--- src/rtl/data_mem_ctrl_if.sv ---
// data_mem_ctrl_if: core, debug and memory-side signals of the data memory controller
interface data_mem_ctrl_if #(
  parameter int AW = 10,
  parameter int DW = 32
);
  logic core_req_i, core_we_i;
  logic [31:0] core_addr_i;
  logic [2:0] core_funct3_i;
  logic [DW-1:0] core_wdata_i;
  logic core_gnt_o, core_rvalid_o, core_err_o;
  logic [DW-1:0] core_rdata_o;
  logic dbg_req_i, dbg_we_i;
  logic [AW-1:0] dbg_addr_i;
  logic [DW-1:0] dbg_wdata_i;
  logic dbg_gnt_o, dbg_rvalid_o;
  logic [DW-1:0] dbg_rdata_o;
  logic mem_we_o;
  logic [AW-1:0] mem_addr_o;
  logic [DW-1:0] mem_data_o, mem_data_i;
  modport slave (
    input core_req_i, core_we_i, core_addr_i, core_funct3_i, core_wdata_i,
    output core_gnt_o, core_rvalid_o, core_err_o, core_rdata_o,
    input dbg_req_i, dbg_we_i, dbg_addr_i, dbg_wdata_i,
    output dbg_gnt_o, dbg_rvalid_o, dbg_rdata_o,
    output mem_we_o, mem_addr_o, mem_data_o,
    input mem_data_i
  );
  modport master (
    output core_req_i, core_we_i, core_addr_i, core_funct3_i, core_wdata_i,
    input core_gnt_o, core_rvalid_o, core_err_o, core_rdata_o,
    output dbg_req_i, dbg_we_i, dbg_addr_i, dbg_wdata_i,
    input dbg_gnt_o, dbg_rvalid_o, dbg_rdata_o,
    input mem_we_o, mem_addr_o, mem_data_o,
    output mem_data_i
  );
endinterface

--- src/rtl/data_mem_ctrl.sv ---
// data_mem_ctrl: round-robin core/debug data memory controller with sub-word RMW; DMEM_MISALIGN_TRAP_EN enables misalignment traps
module data_mem_ctrl #(
  parameter int MEM_SIZE = 1024,
  parameter int DATA_WIDTH = 32
) (
  input logic clk_i,
  input logic rst_ni,
  data_mem_ctrl_if.slave bus
);
  localparam int AW = $clog2(MEM_SIZE);
  typedef enum logic [1:0] {IDLE, LD_WAIT, RMW_WAIT} state_t;
  state_t state, state_n;
  logic last_dbg, port_q, uns_q, rv_q, g_core, g_dbg, grant, mis, one_cyc, we_now, ld_now, unused_ok;
  logic [1:0] sz_q, off_q, c_sz;
  logic [4:0] sh;
  logic [AW-1:0] addr_q, addr_n;
  logic [DATA_WIDTH-1:0] wdata_q, rdata_q, shifted, mask, ext;
  assign unused_ok = ^bus.core_addr_i[31:AW+2];
  // sizes: 0 byte, 1 half, 2 word; undefined funct3 codes fall into word
  assign c_sz = bus.core_funct3_i[1:0] == 2'd0 ? 2'd0 : bus.core_funct3_i[1:0] == 2'd1 ? 2'd1 : 2'd2;
  assign g_core = state == IDLE && rst_ni && bus.core_req_i && (!bus.dbg_req_i || last_dbg);
  assign g_dbg = state == IDLE && rst_ni && bus.dbg_req_i && !g_core;
  assign grant = g_core || g_dbg;
`ifdef DMEM_MISALIGN_TRAP_EN
  logic err_q;
  assign mis = (c_sz == 2'd1 && bus.core_addr_i[0]) || (c_sz == 2'd2 && bus.core_addr_i[1:0] != 2'd0);
  always_ff @(posedge clk_i or negedge rst_ni)
    if (!rst_ni) err_q <= 1'b0;
    else err_q <= g_core && mis;
  assign bus.core_err_o = bus.core_rvalid_o && err_q;
`else
  assign mis = 1'b0;
  assign bus.core_err_o = 1'b0;
`endif
  assign addr_n = g_dbg ? bus.dbg_addr_i : bus.core_addr_i[AW+1:2];
  assign we_now = g_dbg ? bus.dbg_we_i : bus.core_we_i && c_sz == 2'd2 && !mis;
  assign ld_now = g_dbg ? !bus.dbg_we_i : !bus.core_we_i && !mis;
  assign one_cyc = g_dbg ? bus.dbg_we_i : mis || (bus.core_we_i && c_sz == 2'd2);
  always_comb begin
    state_n = IDLE;
    if (state == IDLE && grant && !one_cyc) state_n = ld_now ? LD_WAIT : RMW_WAIT;
  end
  assign sh = sz_q == 2'd0 ? {off_q, 3'b0} : {off_q[1], 4'b0};
  assign shifted = bus.mem_data_i >> sh;
  assign mask = (sz_q == 2'd0 ? 32'hFF : 32'hFFFF) << sh;
  assign ext = sz_q == 2'd0 ? {{24{!uns_q && shifted[7]}}, shifted[7:0]} :
               sz_q == 2'd1 ? {{16{!uns_q && shifted[15]}}, shifted[15:0]} : bus.mem_data_i;
  assign bus.core_gnt_o = g_core;
  assign bus.dbg_gnt_o = g_dbg;
  assign bus.mem_we_o = (grant && we_now) || state == RMW_WAIT;
  assign bus.mem_addr_o = grant ? addr_n : addr_q;
  assign bus.mem_data_o = state == RMW_WAIT ? (bus.mem_data_i & ~mask) | ((wdata_q << sh) & mask) :
                          g_dbg ? bus.dbg_wdata_i : bus.core_wdata_i;
  assign bus.core_rvalid_o = rv_q && !port_q;
  assign bus.dbg_rvalid_o = rv_q && port_q;
  assign bus.core_rdata_o = bus.core_rvalid_o ? rdata_q : '0;
  assign bus.dbg_rdata_o = bus.dbg_rvalid_o ? rdata_q : '0;
  always_ff @(posedge clk_i or negedge rst_ni)
    if (!rst_ni) begin
      state <= IDLE;
      last_dbg <= 1'b1;
      port_q <= 1'b0;
      uns_q <= 1'b0;
      rv_q <= 1'b0;
      sz_q <= 2'd0;
      off_q <= 2'd0;
      addr_q <= '0;
      wdata_q <= '0;
      rdata_q <= '0;
    end else begin
      state <= state_n;
      rv_q <= state != IDLE || (grant && one_cyc);
      rdata_q <= state == LD_WAIT ? ext : '0;
      if (grant) begin
        last_dbg <= g_dbg;
        port_q <= g_dbg;
        addr_q <= addr_n;
        off_q <= g_dbg ? 2'd0 : bus.core_addr_i[1:0];
        sz_q <= g_dbg ? 2'd2 : c_sz;
        uns_q <= bus.core_funct3_i[2];
        wdata_q <= g_dbg ? bus.dbg_wdata_i : bus.core_wdata_i;
      end
    end
endmodule

--- src/flat_wrapper.sv ---
// flat-port wrapper written by rule: the top's interface ports become plain ports
module data_mem_ctrl_flat 
#(
  parameter int MEM_SIZE = 1024,
  parameter int DATA_WIDTH = 32
)
  (clk_i, rst_ni, bus_core_req_i, bus_core_we_i, bus_core_addr_i, bus_core_funct3_i, bus_core_wdata_i, bus_core_gnt_o, bus_core_rvalid_o, bus_core_err_o, bus_core_rdata_o, bus_dbg_req_i, bus_dbg_we_i, bus_dbg_addr_i, bus_dbg_wdata_i, bus_dbg_gnt_o, bus_dbg_rvalid_o, bus_dbg_rdata_o, bus_mem_we_o, bus_mem_addr_o, bus_mem_data_o, bus_mem_data_i);
  data_mem_ctrl_if #(.AW(10), .DW(32)) bus_i ();
  input logic clk_i;
  input logic rst_ni;
  input wire logic [$bits(bus_i.core_req_i)-1:0] bus_core_req_i;
  input wire logic [$bits(bus_i.core_we_i)-1:0] bus_core_we_i;
  input wire logic [$bits(bus_i.core_addr_i)-1:0] bus_core_addr_i;
  input wire logic [$bits(bus_i.core_funct3_i)-1:0] bus_core_funct3_i;
  input wire logic [$bits(bus_i.core_wdata_i)-1:0] bus_core_wdata_i;
  output wire logic [$bits(bus_i.core_gnt_o)-1:0] bus_core_gnt_o;
  output wire logic [$bits(bus_i.core_rvalid_o)-1:0] bus_core_rvalid_o;
  output wire logic [$bits(bus_i.core_err_o)-1:0] bus_core_err_o;
  output wire logic [$bits(bus_i.core_rdata_o)-1:0] bus_core_rdata_o;
  input wire logic [$bits(bus_i.dbg_req_i)-1:0] bus_dbg_req_i;
  input wire logic [$bits(bus_i.dbg_we_i)-1:0] bus_dbg_we_i;
  input wire logic [$bits(bus_i.dbg_addr_i)-1:0] bus_dbg_addr_i;
  input wire logic [$bits(bus_i.dbg_wdata_i)-1:0] bus_dbg_wdata_i;
  output wire logic [$bits(bus_i.dbg_gnt_o)-1:0] bus_dbg_gnt_o;
  output wire logic [$bits(bus_i.dbg_rvalid_o)-1:0] bus_dbg_rvalid_o;
  output wire logic [$bits(bus_i.dbg_rdata_o)-1:0] bus_dbg_rdata_o;
  output wire logic [$bits(bus_i.mem_we_o)-1:0] bus_mem_we_o;
  output wire logic [$bits(bus_i.mem_addr_o)-1:0] bus_mem_addr_o;
  output wire logic [$bits(bus_i.mem_data_o)-1:0] bus_mem_data_o;
  input wire logic [$bits(bus_i.mem_data_i)-1:0] bus_mem_data_i;
  assign bus_i.core_req_i = bus_core_req_i;
  assign bus_i.core_we_i = bus_core_we_i;
  assign bus_i.core_addr_i = bus_core_addr_i;
  assign bus_i.core_funct3_i = bus_core_funct3_i;
  assign bus_i.core_wdata_i = bus_core_wdata_i;
  assign bus_core_gnt_o = bus_i.core_gnt_o;
  assign bus_core_rvalid_o = bus_i.core_rvalid_o;
  assign bus_core_err_o = bus_i.core_err_o;
  assign bus_core_rdata_o = bus_i.core_rdata_o;
  assign bus_i.dbg_req_i = bus_dbg_req_i;
  assign bus_i.dbg_we_i = bus_dbg_we_i;
  assign bus_i.dbg_addr_i = bus_dbg_addr_i;
  assign bus_i.dbg_wdata_i = bus_dbg_wdata_i;
  assign bus_dbg_gnt_o = bus_i.dbg_gnt_o;
  assign bus_dbg_rvalid_o = bus_i.dbg_rvalid_o;
  assign bus_dbg_rdata_o = bus_i.dbg_rdata_o;
  assign bus_mem_we_o = bus_i.mem_we_o;
  assign bus_mem_addr_o = bus_i.mem_addr_o;
  assign bus_mem_data_o = bus_i.mem_data_o;
  assign bus_i.mem_data_i = bus_mem_data_i;
  data_mem_ctrl #(.MEM_SIZE(MEM_SIZE), .DATA_WIDTH(DATA_WIDTH)) u_core (.clk_i(clk_i), .rst_ni(rst_ni), .bus(bus_i));
endmodule
--- config.mk ---
export PLATFORM = asap7
export DESIGN_NAME = data_mem_ctrl_flat
export DESIGN_NICKNAME = d
export VERILOG_FILES = /design/src/rtl/data_mem_ctrl_if.sv /design/src/rtl/data_mem_ctrl.sv /design/src/flat_wrapper.sv
export SDC_FILE = /design/constraint.sdc
export NUM_CORES = 1
export LEC_CHECK = 0
export ABC_CLOCK_PERIOD_IN_PS = 1265
export BUFFER_PORTS_ARGS = -buffer_cell BUFx2_ASAP7_75t_R
export CELL_PAD_IN_SITES_DETAIL_PLACEMENT = 1
export CELL_PAD_IN_SITES_GLOBAL_PLACEMENT = 1
export CORE_MARGIN = 1
export CORE_UTILIZATION = 37
export CORNER = WC
export CTS_BUF_LIST = BUFx8_ASAP7_75t_R
export DETAILED_ROUTE_END_ITERATION = 10
export PLACE_DENSITY_LB_ADDON = 0.2
export SYNTH_ARGS = -nofsm -noshare
export SYNTH_HDL_FRONTEND = slang
export SYNTH_SLANG_ARGS = --single-unit
--- constraint.sdc ---
# times in ps, capacitances in fF
create_clock -name clk_i -period 1265 [get_ports clk_i]
set_input_delay 63.25 -clock clk_i [delete_from_list [all_inputs] [get_ports clk_i]]
set_output_delay 63.25 -clock clk_i [all_outputs]
set_load 0.5 [all_outputs]
After elaboration in Yosys (flattened, before gate mapping)
Index checks and enable logic that the tools add are counted.
W data, S select, Z words.

storage, ports and cells
  logic and storage cells = 69
  output and inout bits = 112
  bits in registers = 84

cells by class
  equality and inequality tests = 5
  reductions and logical operators = 28
  shift-type cells = 3
  bitwise operators = 4
  multiplexer cells = 19

operators by type and width
  cell                  count
  $mux W32              7
  $and A32 B32 Y32      2
  $not A32 Y32          1
  $or A32 B32 Y32       1
  $shl A16 B5 Y32       1
  $shl A32 B5 Y32       1
  $shr A32 B5 Y16       1
  $mux W10              2
  $mux W16              1
  $logic_and A1 B1 Y1   13
  $mux W2               6
  $logic_not A1 Y1      7
  $eq A2 B1 Y1 const B  3
  $logic_not A2 Y1      3
  $eq A2 B2 Y1 const B  2
  $logic_or A1 B1 Y1    4
  $mux W4               1
  $mux W1               2
  $reduce_bool A2 Y1    1

Longest topological paths before layout
Gate-level depths: netlist (run 1).

  word-level depth = 10
  mapped depth = 9

Worst setup path before layout (run 1)
OpenSTA, ideal clock, no wires.

  kind = register to output
  from = reg u_core.sz_q[1]
  to = out bus_mem_data_o[6]
  data required time = 1,201.8 ps
  arrival time = 410.5 ps
  cell stages (with the launch flop) = 8
  slack = 791.3 ps
  cell sequence = DFFASRHQNx1 -> NAND2x1 -> OA21x2 -> BUFx2 -> BUFx2 -> OR2x2 -> AO21x1 -> OA21x2

on the way
  longest elaborated chain between the ends = 7
  elaborated cells between the ends (all ways) = 10

RTL lines
  what                                        line                                      RTL
  start, declared                             data_mem_ctrl.sv:14                       logic [1:0] sz_q, off_q, c_sz;
  start signal, assigned                      data_mem_ctrl.sv:79                       sz_q <= g_dbg ? 2'd2 : c_sz;
  $logic_not A2 Y1 *                          data_mem_ctrl.sv:43, data_mem_ctrl.sv:45
  $mux W16 / $mux W4 (equally long branches)  data_mem_ctrl.sv:45, data_mem_ctrl.sv:43
  $shl A16 B5 Y32                             data_mem_ctrl.sv:45                       assign mask = (sz_q == 2'd0 ? 32'hFF : 32'hFFFF) << sh;
  $not A32 Y32                                data_mem_ctrl.sv:52                       assign bus.mem_data_o = state == RMW_WAIT ? (bus.mem_data_i & ~mask) | ((wdata_q << sh) & mask) :
  $and A32 B32 Y32                            data_mem_ctrl.sv:52
  $or A32 B32 Y32 *                           data_mem_ctrl.sv:52
  $mux W32 *                                  data_mem_ctrl.sv:52
  end, declared                               flat_wrapper.sv:29                        output wire logic [$bits(bus_i.mem_data_o)-1:0] bus_mem_data_o;

Mark *: on every way between the ends. The rest lies on a longest branch, timed or not.

Final worst setup path (run 1)
  from = reg u_core.off_q[0]
  to = out bus_mem_data_o[23]

on the way
  longest elaborated chain between the ends = 6
  elaborated cells between the ends (all ways) = 8

RTL lines
  what                    line                 RTL
  start, declared         data_mem_ctrl.sv:14
  start signal, assigned  data_mem_ctrl.sv:78  off_q <= g_dbg ? 2'd0 : bus.core_addr_i[1:0];
  $mux W4 *               data_mem_ctrl.sv:43  assign sh = sz_q == 2'd0 ? {off_q, 3'b0} : {off_q[1], 4'b0};
  $shl A16 B5 Y32         data_mem_ctrl.sv:45
  $not A32 Y32            data_mem_ctrl.sv:52
  $and A32 B32 Y32        data_mem_ctrl.sv:52
  $or A32 B32 Y32 *       data_mem_ctrl.sv:52
  $mux W32 *              data_mem_ctrl.sv:52

Marks and branches as above.

==> reports/metrics.yaml, run 1 <==
run_status:
  status: "finished, final reports clean"
routing:
  highest_layer: "M5"
  route.m4.wl_microns: 252
  wl_per_cell_microns: 2.330
  wl_microns: 2167
  ant_nets: 0
  vias: 6394
  dr.pass1.iters: 5
  drt-m2-wl_microns: 783
  vias_per_cell: 6.875
  drc: 0
  dr_wl_m3_microns: 958
  drtIter0Drc: 176
die:
  start_util: 0.3766
  ioPinCount: 259
  row_count: 51
  die_area_sq_um: 255.1
  fp.coreArea_sq_um: 191.8
  die_x_microns: 15.97
  fp.dieH_microns: 15.97
placement:
  place_ws_ps: 663.2
  place_congestion: 0.5751
  numPortBuffers: 237
  post-dp-hpwl_microns: 1772
logic_synthesis:
  synth_ff_type: "DFFASRHQNx1"
  yosysSeqAreaShare: 0.3568
  synth-async-reset-ratio: 1.000
  ys_ff_latch: 68
  yosysWarnings: 1
  synth_area_sq_um: 72.24
  syn_area_per_cell_sq_um: 0.1295
  syn_inst: 558
  synth.distinct_cells: 31
worst_setup_path:
  start_kind: "register"
  end_kind: "output port"
  cp_data_arrival_time_ps: 628
  required_ps: 1202
  r2r_cells: 5
  cp_max_fo: 19
  worstSetupPathType: "register to output port"
timing:
  worst_pin_slew_ps: 267.0
  final_max_slew_viol_count: 0
  setup_tns_ps: 0
  fin_ws_ps: 574.2
  fin_skew_ps: 4.595
  rsz0062_at_grt: "false"
  min_period_ps: 690.8
  slew_headroom: 0.1656
  setup_viol: 0
  fmax_mhz: 1448
  finalCritPeriodShare: 0.5461
  hold_viol: 0
clock_network:
  cts_setup_buffers: 0
  tritoncts: "done"
  cts-buffers-inserted: 9
  clk_path_buf_depth: 2
  ctsHoldBuffers: 0
  clock_sinks: 68
  cts.clk_slew.worst_paths_ps: 23
  htree_levels: 3
  insertion_delay_ps: 76
  cts_root_buf: "BUFx8"
  cts_resized: 0
global_route:
  overflow: 0
  grt_pass1_vias: 6265
  grt_util_all_layers: 0.1004
  grt_max_degree: 47
  grt_pass1_wl_microns: 3307
cells_and_area:
  final_cell_mix: "243 x BUFx2, 68 x DFFASRHQNx1, 68 x TIEHIx1"
  final_common_cell: "BUFx2"
  n_antenna_cell: 0
  nets: 970
  area_growth_pct: 29.42
  drive_above_1_share: 0.4952
hold_path:
  min_path_cells: 2
  hold_class: "input pin to register"
power:
  irDropWorstVdd_v: 0.0005297
  p_per_area_mw_per_mm2: 1633
  p_leak_nw: 1020
job:
  maxCapViolCount: 0
cells in the mapped netlist (7+ instances only):
cell type,number,share of area
OA21x2,57,0.081
AOI21x1,19,0.031
AND3x1,10,0.012
OR3x1,22,0.027
AO221x1,17,0.034
DFFASRHQNx1,68,0.36
AO21x2,10,0.014
OR2x2,10,0.012
BUFx2,45,0.045
OA211x2,18,0.029
AND2x2,41,0.050
NOR2x1,65,0.079
AO22x1,15,0.027
AO21x1,56,0.068
BUFx3,7,0.0085
INVx1,24,0.015
AO222x2,10,0.024
NAND2x1,40,0.048
OAI21x1,8,0.013
worst paths after layout:
| kind | from | to | slack, ps |
|---|---|---|---|
| setup / recovery | u_core.off_q[0]$_DFFE_PN0P_ | bus_mem_data_o[23] | 574 |
| hold / removal | bus_core_we_i | u_core.state[0]$_DFF_PN0_ | 4 |
| setup reg to reg | u_core.off_q[0]$_DFFE_PN0P_ | u_core.rdata_q[22]$_DFF_PN0_ | 710 |
| hold reg to reg | u_core.last_dbg$_DFFE_PN1P_ | u_core.last_dbg$_DFFE_PN1P_ | 87 |
| max in group asynchronous | rst_ni | u_core.sz_q[1]$_DFFE_PN0P_ | 1048 |
| min in group asynchronous | rst_ni | u_core.addr_q[8]$_DFF_PN0_ | 9 |
power breakdown:
part | total (W) | internal, W | switching, W
registers | 0.0000525 | 0.0000459 | 0.00000650
logic | 0.0000586 | 0.0000286 | 0.0000291
clock network | 0.0000415 | 0.0000225 | 0.0000190
total | 0.000153 | 0.0000970 | 0.0000546
critical path, stage by stage (launching register included):
cell and delay, ps:
DFFASRHQNx1 169, INVx1 108, AO21x1 123, NAND2x1 29, OA211x2 65, AOI21x1 20
BUFx2 35
routing by layer:
layer  track usage  up-vias
M1               -     2404
M2          0.2242     3347
M3          0.1818      503
M4         0.03780      140
M5         0.05305        0
M6               0        0
M7               0        -
flip-flops by register name, summed over array words and instances (netlist names):
signal	count
u_core.last_dbg	1
u_core.port_q	1
u_core.sz_q	2
u_core.addr_q	10
u_core.rv_q	1
u_core.wdata_q	16
u_core.rdata_q	32
u_core.state	2
u_core.off_q	2
u_core.uns_q	1
logic make-up after synthesis:
logic type	Yosys count	synth area share
and+or+nand+nor	193	0.2361
AOI/OAI and AO/OA	212	0.3245
DFF	68	0.3568
buffers and inverters	83	0.08133
other	2	0.001211
cell type report:
class                   count  area [sq um]
repair buffers            244         17.80
tie cells                  69         3.018
clock inverters             6        0.4666
fillers                  1403         98.34
inverters                  26         1.196
multi-input cells         405         40.52
clock buffers              10         1.750
well taps                 102         2.974
flip-flops and latches     68         25.78
metrics by stage:
stage	instances	hold WS (ps)	cell area [sq um]	utilization	power (W)
6_report	930	4.073	93.50	0.4874	0.0001527
5_1_grt	930	1.353	93.50	0.4874	0.0001588
4_1_cts	930	2.797	93.50	0.4874	0.0001534
3_5_place_dp	914	86.08	91.29	0.4758	0.0001119
3_3_place_gp	914	83.91	91.29	0.4758	0.0001108
2_1_floorplan	625	20.41	75.17	-	0.00009600
Power figures use the tool's default switching activity.
==> inputs of run 2 (changes only) <==
Settings changed: ABC_CLOCK_PERIOD_IN_PS 1265 to 700.
Clock period 1265 ps to 700 ps, I/O delays scaled along.
==> reports/metrics.yaml, run 2 (synthesis gave the netlist of run 1 again) <==
cells_and_area:
  top_regs: "u_core.rdata_q (32), u_core.wdata_q (16), u_core.addr_q (10)"
  largest_reg_flops: 32  # unchanged
  final_cell_mix: "257 x BUFx2, 68 x DFFASRHQNx1, 68 x TIEHIx1"
  final_common_cell: "BUFx2"
  drive_above_1_share: 0.5036  # +0.008385
  n_antenna_cell: 0  # unchanged
  nets: 987  # +1.8%
  top_register: "u_core.rdata_q"
  area_growth_pct: 30.86
clock_network:
  insertion_delay_ps: 76  # about the same
  clk_path_buf_depth: 2  # unchanged
  cts.clk_slew.worst_paths_ps: 24  # about the same
  cts_resized: 0  # unchanged
  cts-buffers-inserted: 9  # unchanged
  cts_root_buf: "BUFx8"
  clock_sinks: 68  # unchanged
  tritoncts: "done"
  htree_levels: 3  # unchanged
global_route:
  grt_util_all_layers: 0.1010  # +0.0006026
  grt_pass1_vias: 6227  # -0.61%
  overflow: 0  # unchanged
  grt_max_degree: 47  # unchanged
  grt_pass1_wl_microns: 3335  # +0.85%
timing:
  hold_viol: 0  # unchanged
  fin_skew_ps: 4.675  # +0.07996 ps
  finalCritPeriodShare: 0.9138
  setup_viol: 0  # unchanged
  fmax_mhz: 1563
  rsz0062_at_grt: "false"
  setup_tns_ps: 0  # unchanged
  min_period_ps: 639.7
  final_max_slew_viol_count: 0  # unchanged
  worst_pin_slew_ps: 255.9  # -11.10 ps
  slew_headroom: 0.2003  # +0.03470
  fin_ws_ps: 60.31  # -513.9 ps
power:
  p_per_area_mw_per_mm2: 2864  # +75%
  p_leak_nw: 1033  # +1.3%
  irDropWorstVdd_v: 0.0009291  # +75%
job:
  maxCapViolCount: 0  # unchanged
routing:
  wl_microns: 2178  # +0.51%
  route.m4.wl_microns: 237  # -6.0%
  drt-m2-wl_microns: 810  # +3.4%
  drtIter0Drc: 146  # -17%
  vias_per_cell: 6.799  # -1.1%
  dr.pass1.iters: 4  # -1
  vias: 6432  # +0.59%
  wl_per_cell_microns: 2.302  # -1.2%
  drc: 0  # unchanged
  dr_wl_m3_microns: 965  # +0.73%
  ant_nets: 0  # unchanged
placement:
  post-dp-hpwl_microns: 1779  # +0.41%
  numPortBuffers: 237  # unchanged
  place_ws_ps: 147.5  # -515.7 ps
  place_congestion: 0.5715  # -0.63%
die:
  start_util: 0.3766  # unchanged
  die_area_sq_um: 255.1  # unchanged
  fp.dieH_microns: 15.97  # unchanged
  ioPinCount: 259  # unchanged
  row_count: 51  # unchanged
  fp.coreArea_sq_um: 191.8  # unchanged
  die_x_microns: 15.97  # unchanged
worst_setup_path:
  end_kind: "output port"
  cp_data_arrival_time_ps: 605  # -23 ps
  required_ps: 665  # -537 ps
  worstSetupPathType: "register to output port"
  start_kind: "register"
  cp_max_fo: 46  # +27
run_status:
  status: "finished, final reports clean"
hold_path:
  hold_class: "input pin to register"
==> run 2: per-layer routing <==
metal / global-route usage / vias up / part of all wire
M3: 0.1835 / 471 / 0.44
M4: 0.03478 / 149 / 0.11
M5: 0.05462 / 0 / 0.076
M7: 0 / - / 0
M6: 0 / 0 / 0
M2: 0.2267 / 3375 / 0.37
M1: - / 2437 / -
==> run 2: stage by stage <==
step / area (sq um) / util / hold WS [ps] / total power, W / instances
5_1_grt: 94.54 / 0.4928 / 0.4039 / 0.0002812 / 946
2_1_floorplan: 75.17 / - / -7.842 / 0.0001729 / 625
3_3_place_gp: 91.40 / 0.4764 / 55.86 / 0.0001996 / 915
6_report: 94.54 / 0.4928 / 3.448 / 0.0002707 / 946
4_1_cts: 94.25 / 0.4913 / 0.6314 / 0.0002712 / 942
3_5_place_dp: 91.40 / 0.4764 / 55.85 / 0.0002015 / 915
==> run 2: path summary, 6_finish.rpt <==
| check | depth (start not counted) | from | to | slack [ps] |
|---|---|---|---|---|
| setup / recovery | 8 | u_core.state[0]$_DFF_PN0_ | bus_mem_data_o[13] | 60 |
| hold / removal | 2 | bus_mem_data_i[21] | u_core.rdata_q[21]$_DFF_PN0_ | 3 |
| setup reg to reg | 7 | u_core.state[0]$_DFF_PN0_ | u_core.wdata_q[13]$_DFFE_PN0P_ | 169 |
| hold reg to reg | 1 | u_core.last_dbg$_DFFE_PN1P_ | u_core.last_dbg$_DFFE_PN1P_ | 84 |
| max in group asynchronous | 3 | rst_ni | u_core.last_dbg$_DFFE_PN1P_ | 558 |
| min in group asynchronous | 3 | rst_ni | u_core.addr_q[7]$_DFF_PN0_ | 39 |
==> run 2: cell type report <==
type | count | area, sq um
Clock buffer | 9 | 1.575
Clock inverter | 6 | 0.3937
Fill cell | 1403 | 97.31
Inverter | 26 | 1.196
Multi-Input combinational cell | 405 | 40.52
Sequential cell | 68 | 25.78
Tap cell | 102 | 2.974
Tie cell | 69 | 3.018
Timing Repair Buffer | 261 | 19.09
==> run 2: what timing repair did <==
action / 4_1_cts / 5_1_grt
hold buffers: 12 / 4
setup buffers: 0 / 0
hold endpoints to repair: 32 / 4
setup endpoints to repair: 0 / 0
==> run 2: power by group <==
group          internal, W  leakage, nW  switching [W]
Sequential       0.0000830          149      0.0000107
Clock            0.0000363         35.0      0.0000329
Combinational    0.0000527          849      0.0000541
Total             0.000172         1030      0.0000977
==> run 2: worst max-delay path, stage by stage, from the launching register on <==
cell and delay (ps):
DFFASRHQNx1 113, INVx1 35, OR3x1 54, OR2x2 71
INVx3 90, AND2x2 57, AO21x1 32, OA21x2 36
BUFx2 28
==> inputs of run 3 (changes only) <==
Settings changed: BUFFER_PORTS_ARGS -buffer_cell BUFx2_ASAP7_75t_R to unset, CAP_MARGIN set to 20, CELL_PAD_IN_SITES_DETAIL_PLACEMENT 1 to 0, DONT_BUFFER_PORTS set to 1.
==> reports/metrics.yaml, run 3 (synthesis gave the netlist of run 1 again) <==
cells_and_area:
  final_cell_mix: "106 x BUFx2, 68 x DFFASRHQNx1, 68 x TIEHIx1"
  area_growth_pct: 15.64
  nets: 834  # -16%
  stdcell_count: 793  # -16%
  n_antenna_cell: 0  # unchanged
  fin_area_sq_um: 83.54  # -12%
  top_register: "u_core.rdata_q"
  multi_input_area_sq_um: 40.52  # unchanged
  top_regs: "u_core.rdata_q (32), u_core.wdata_q (16), u_core.addr_q (10)"
  fin_util: 0.4355  # -0.05730
  largest_reg_flops: 32  # unchanged
  nFillCells: 1039  # -26%
  seqCellArea_sq_um: 25.78  # unchanged
  final_common_cell: "BUFx2"
  drive_above_1_share: 0.3951  # -0.1085
placement:
  placed_area_sq_um: 74.08  # -19%
  place_congestion: 0.5926  # +3.7%
  numPortBuffers: 0  # -100%
  dp_cells: 678  # -26%
  post-dp-hpwl_microns: 1577  # -11%
worst_setup_path:
  start_kind: "register"
  critical_path_buf_inv_count: 0  # -3
  r2r_cells: 6  # -1
  slowest_stage: "DFFASRHQNx1"
  cp_max_fo: 21  # -54%
  cp-startpoint: "u_core.sz_q[1]$_DFFE_PN0P_"
  rrSetupSlack_ps: 180  # +11 ps
  endpoint: "bus_mem_data_o[22]"
  path_cells: "AND2x2, AO21x1, NAND2x1, OA211x2, AOI21x1"
  worstSetupPathType: "register to output port"
  timing.rr.end: "u_core.rdata_q[21]$_DFF_PN0_"
  required_ps: 665  # about the same
  crit_family: "compound AO/OA/AOI/OAI gates"
  crit_cells: 5  # -3
  cp_data_arrival_time_ps: 547  # -57 ps
  slowest_delay_ps: 127  # +13 ps
  r2r-start: "u_core.sz_q[1]$_DFFE_PN0P_"
  end_kind: "output port"
die:
  row_count: 51  # unchanged
  fp.dieH_microns: 15.97  # unchanged
  die_x_microns: 15.97  # unchanged
  fp.coreArea_sq_um: 191.8  # unchanged
  die_area_sq_um: 255.1  # unchanged
  start_util: 0.3766  # unchanged
  ioPinCount: 259  # unchanged
routing:
  drt-m2-wl_microns: 765  # -5.6%
  route.m4.wl_microns: 240  # +1.3%
  vias: 5950  # -7.5%
  dr_wl_m3_microns: 898  # -6.9%
  vias_per_cell: 7.503  # +10%
  drtIter0Drc: 168  # +15%
  wl_per_cell_microns: 2.625  # +14%
  wl_microns: 2082  # -4.4%
  dr.pass1.iters: 4  # unchanged
  drc: 0  # unchanged
  ant_nets: 0  # unchanged
global_route:
  grt_pass1_wl_microns: 3104  # -6.9%
  grt_util_all_layers: 0.09673  # -0.004317
  overflow: 0  # unchanged
  grt_pass1_vias: 5570  # -11%
  grt_max_degree: 67  # +43%
timing:
  min_period_ps: 582.3  # -57.41 ps
  fin_skew_ps: 4.592  # -0.08330 ps
  fmax_mhz: 1717  # +9.9%
  finalCritPeriodShare: 0.8318  # -0.08201
  hold_viol: 0  # unchanged
  slew_headroom: 0.1687  # -0.03161
  worst_pin_slew_ps: 266.0  # +10.11 ps
  setup_tns_ps: 0  # unchanged
  rsz0062_at_grt: "false"
  final_max_slew_viol_count: 0  # unchanged
  setup_viol: 0  # unchanged
clock_network:
  insertion_delay_ps: 77  # about the same
  cts_setup_buffers: 0  # unchanged
  htree_levels: 3  # unchanged
  clock_sinks: 68  # unchanged
  cts_root_buf: "BUFx8"
  cts.clk_slew.worst_paths_ps: 23  # about the same
  tritoncts: "done"
  ctsHoldBuffers: 98  # +86
  cts-buffers-inserted: 9  # unchanged
  clk_path_buf_depth: 2  # unchanged
power:
  irDropWorstVdd_v: 0.0009906  # +6.6%
  p_per_area_mw_per_mm2: 3137  # +9.6%
  p_total_w: 0.0002621  # -3.2%
  p_leak_nw: 827.7  # -20%
run_status:
  status: "finished, final reports clean"
job:
  maxCapViolCount: 0  # unchanged
hold_path:
  min_path_cells: 2  # unchanged
  hold_class: "input pin to register"
run 3: changes by cell type in the layout (fill, tap and decap cells not counted), sizes merged:
cell and change:
BUF -153
run 3: metrics by stage:
step	setup WS (ps)	hold WS (ps)
floorplan	254.5	-7.842
global placement	207.0	7.829
detailed placement	204.9	8.523
global route	94.44	1.807
finish	117.7	3.104
CTS	115.6	0.1248
run 3: worst min-delay path by stage:
| stage | start | endpoint | slack [ps] |
|---|---|---|---|
| after global routing | bus_core_wdata_i[15] | u_core.wdata_q[15]$_DFFE_PN0P_ | 2 |
| after detailed placement | rst_ni | u_core.addr_q[8]$_DFF_PN0_ | 9 |
| after CTS | bus_core_wdata_i[3] | u_core.wdata_q[3]$_DFFE_PN0P_ | 0.1 |
| after global placement | rst_ni | u_core.last_dbg$_DFFE_PN1P_ | 8 |
| after floorplan | rst_ni | u_core.last_dbg$_DFFE_PN1P_ | -8 |
| final | bus_core_wdata_i[13] | u_core.wdata_q[13]$_DFFE_PN0P_ | 3 |
run 3: area by class of cell:
cell class,instances,share of cell area
Clock buffer,9,0.01885
Clock inverter,6,0.005934
Inverter,26,0.01431
Multi-Input combinational cell,405,0.4850
Sequential cell,68,0.3086
Tap cell,102,0.03560
Tie cell,69,0.03613
Timing Repair Buffer,108,0.09564
run 3: routing by layer:
layer / vias up / global-route usage / share of wire
M5: 0 / 0.05384 / 0.085
M3: 485 / 0.1749 / 0.43
M6: 0 / 0 / 0
M7: - / 0 / 0
M2: 3178 / 0.2097 / 0.37
M1: 2131 / - / -
M4: 156 / 0.04068 / 0.12
run 3: power by group:
group	leakage [nW]	internal, W	switching (W)	total, W
Clock	37.5	0.0000374	0.0000354	0.0000728
Sequential	149	0.0000829	0.0000115	0.0000946
Combinational	641	0.0000452	0.0000488	0.0000947
Total	828	0.000166	0.0000957	0.000262
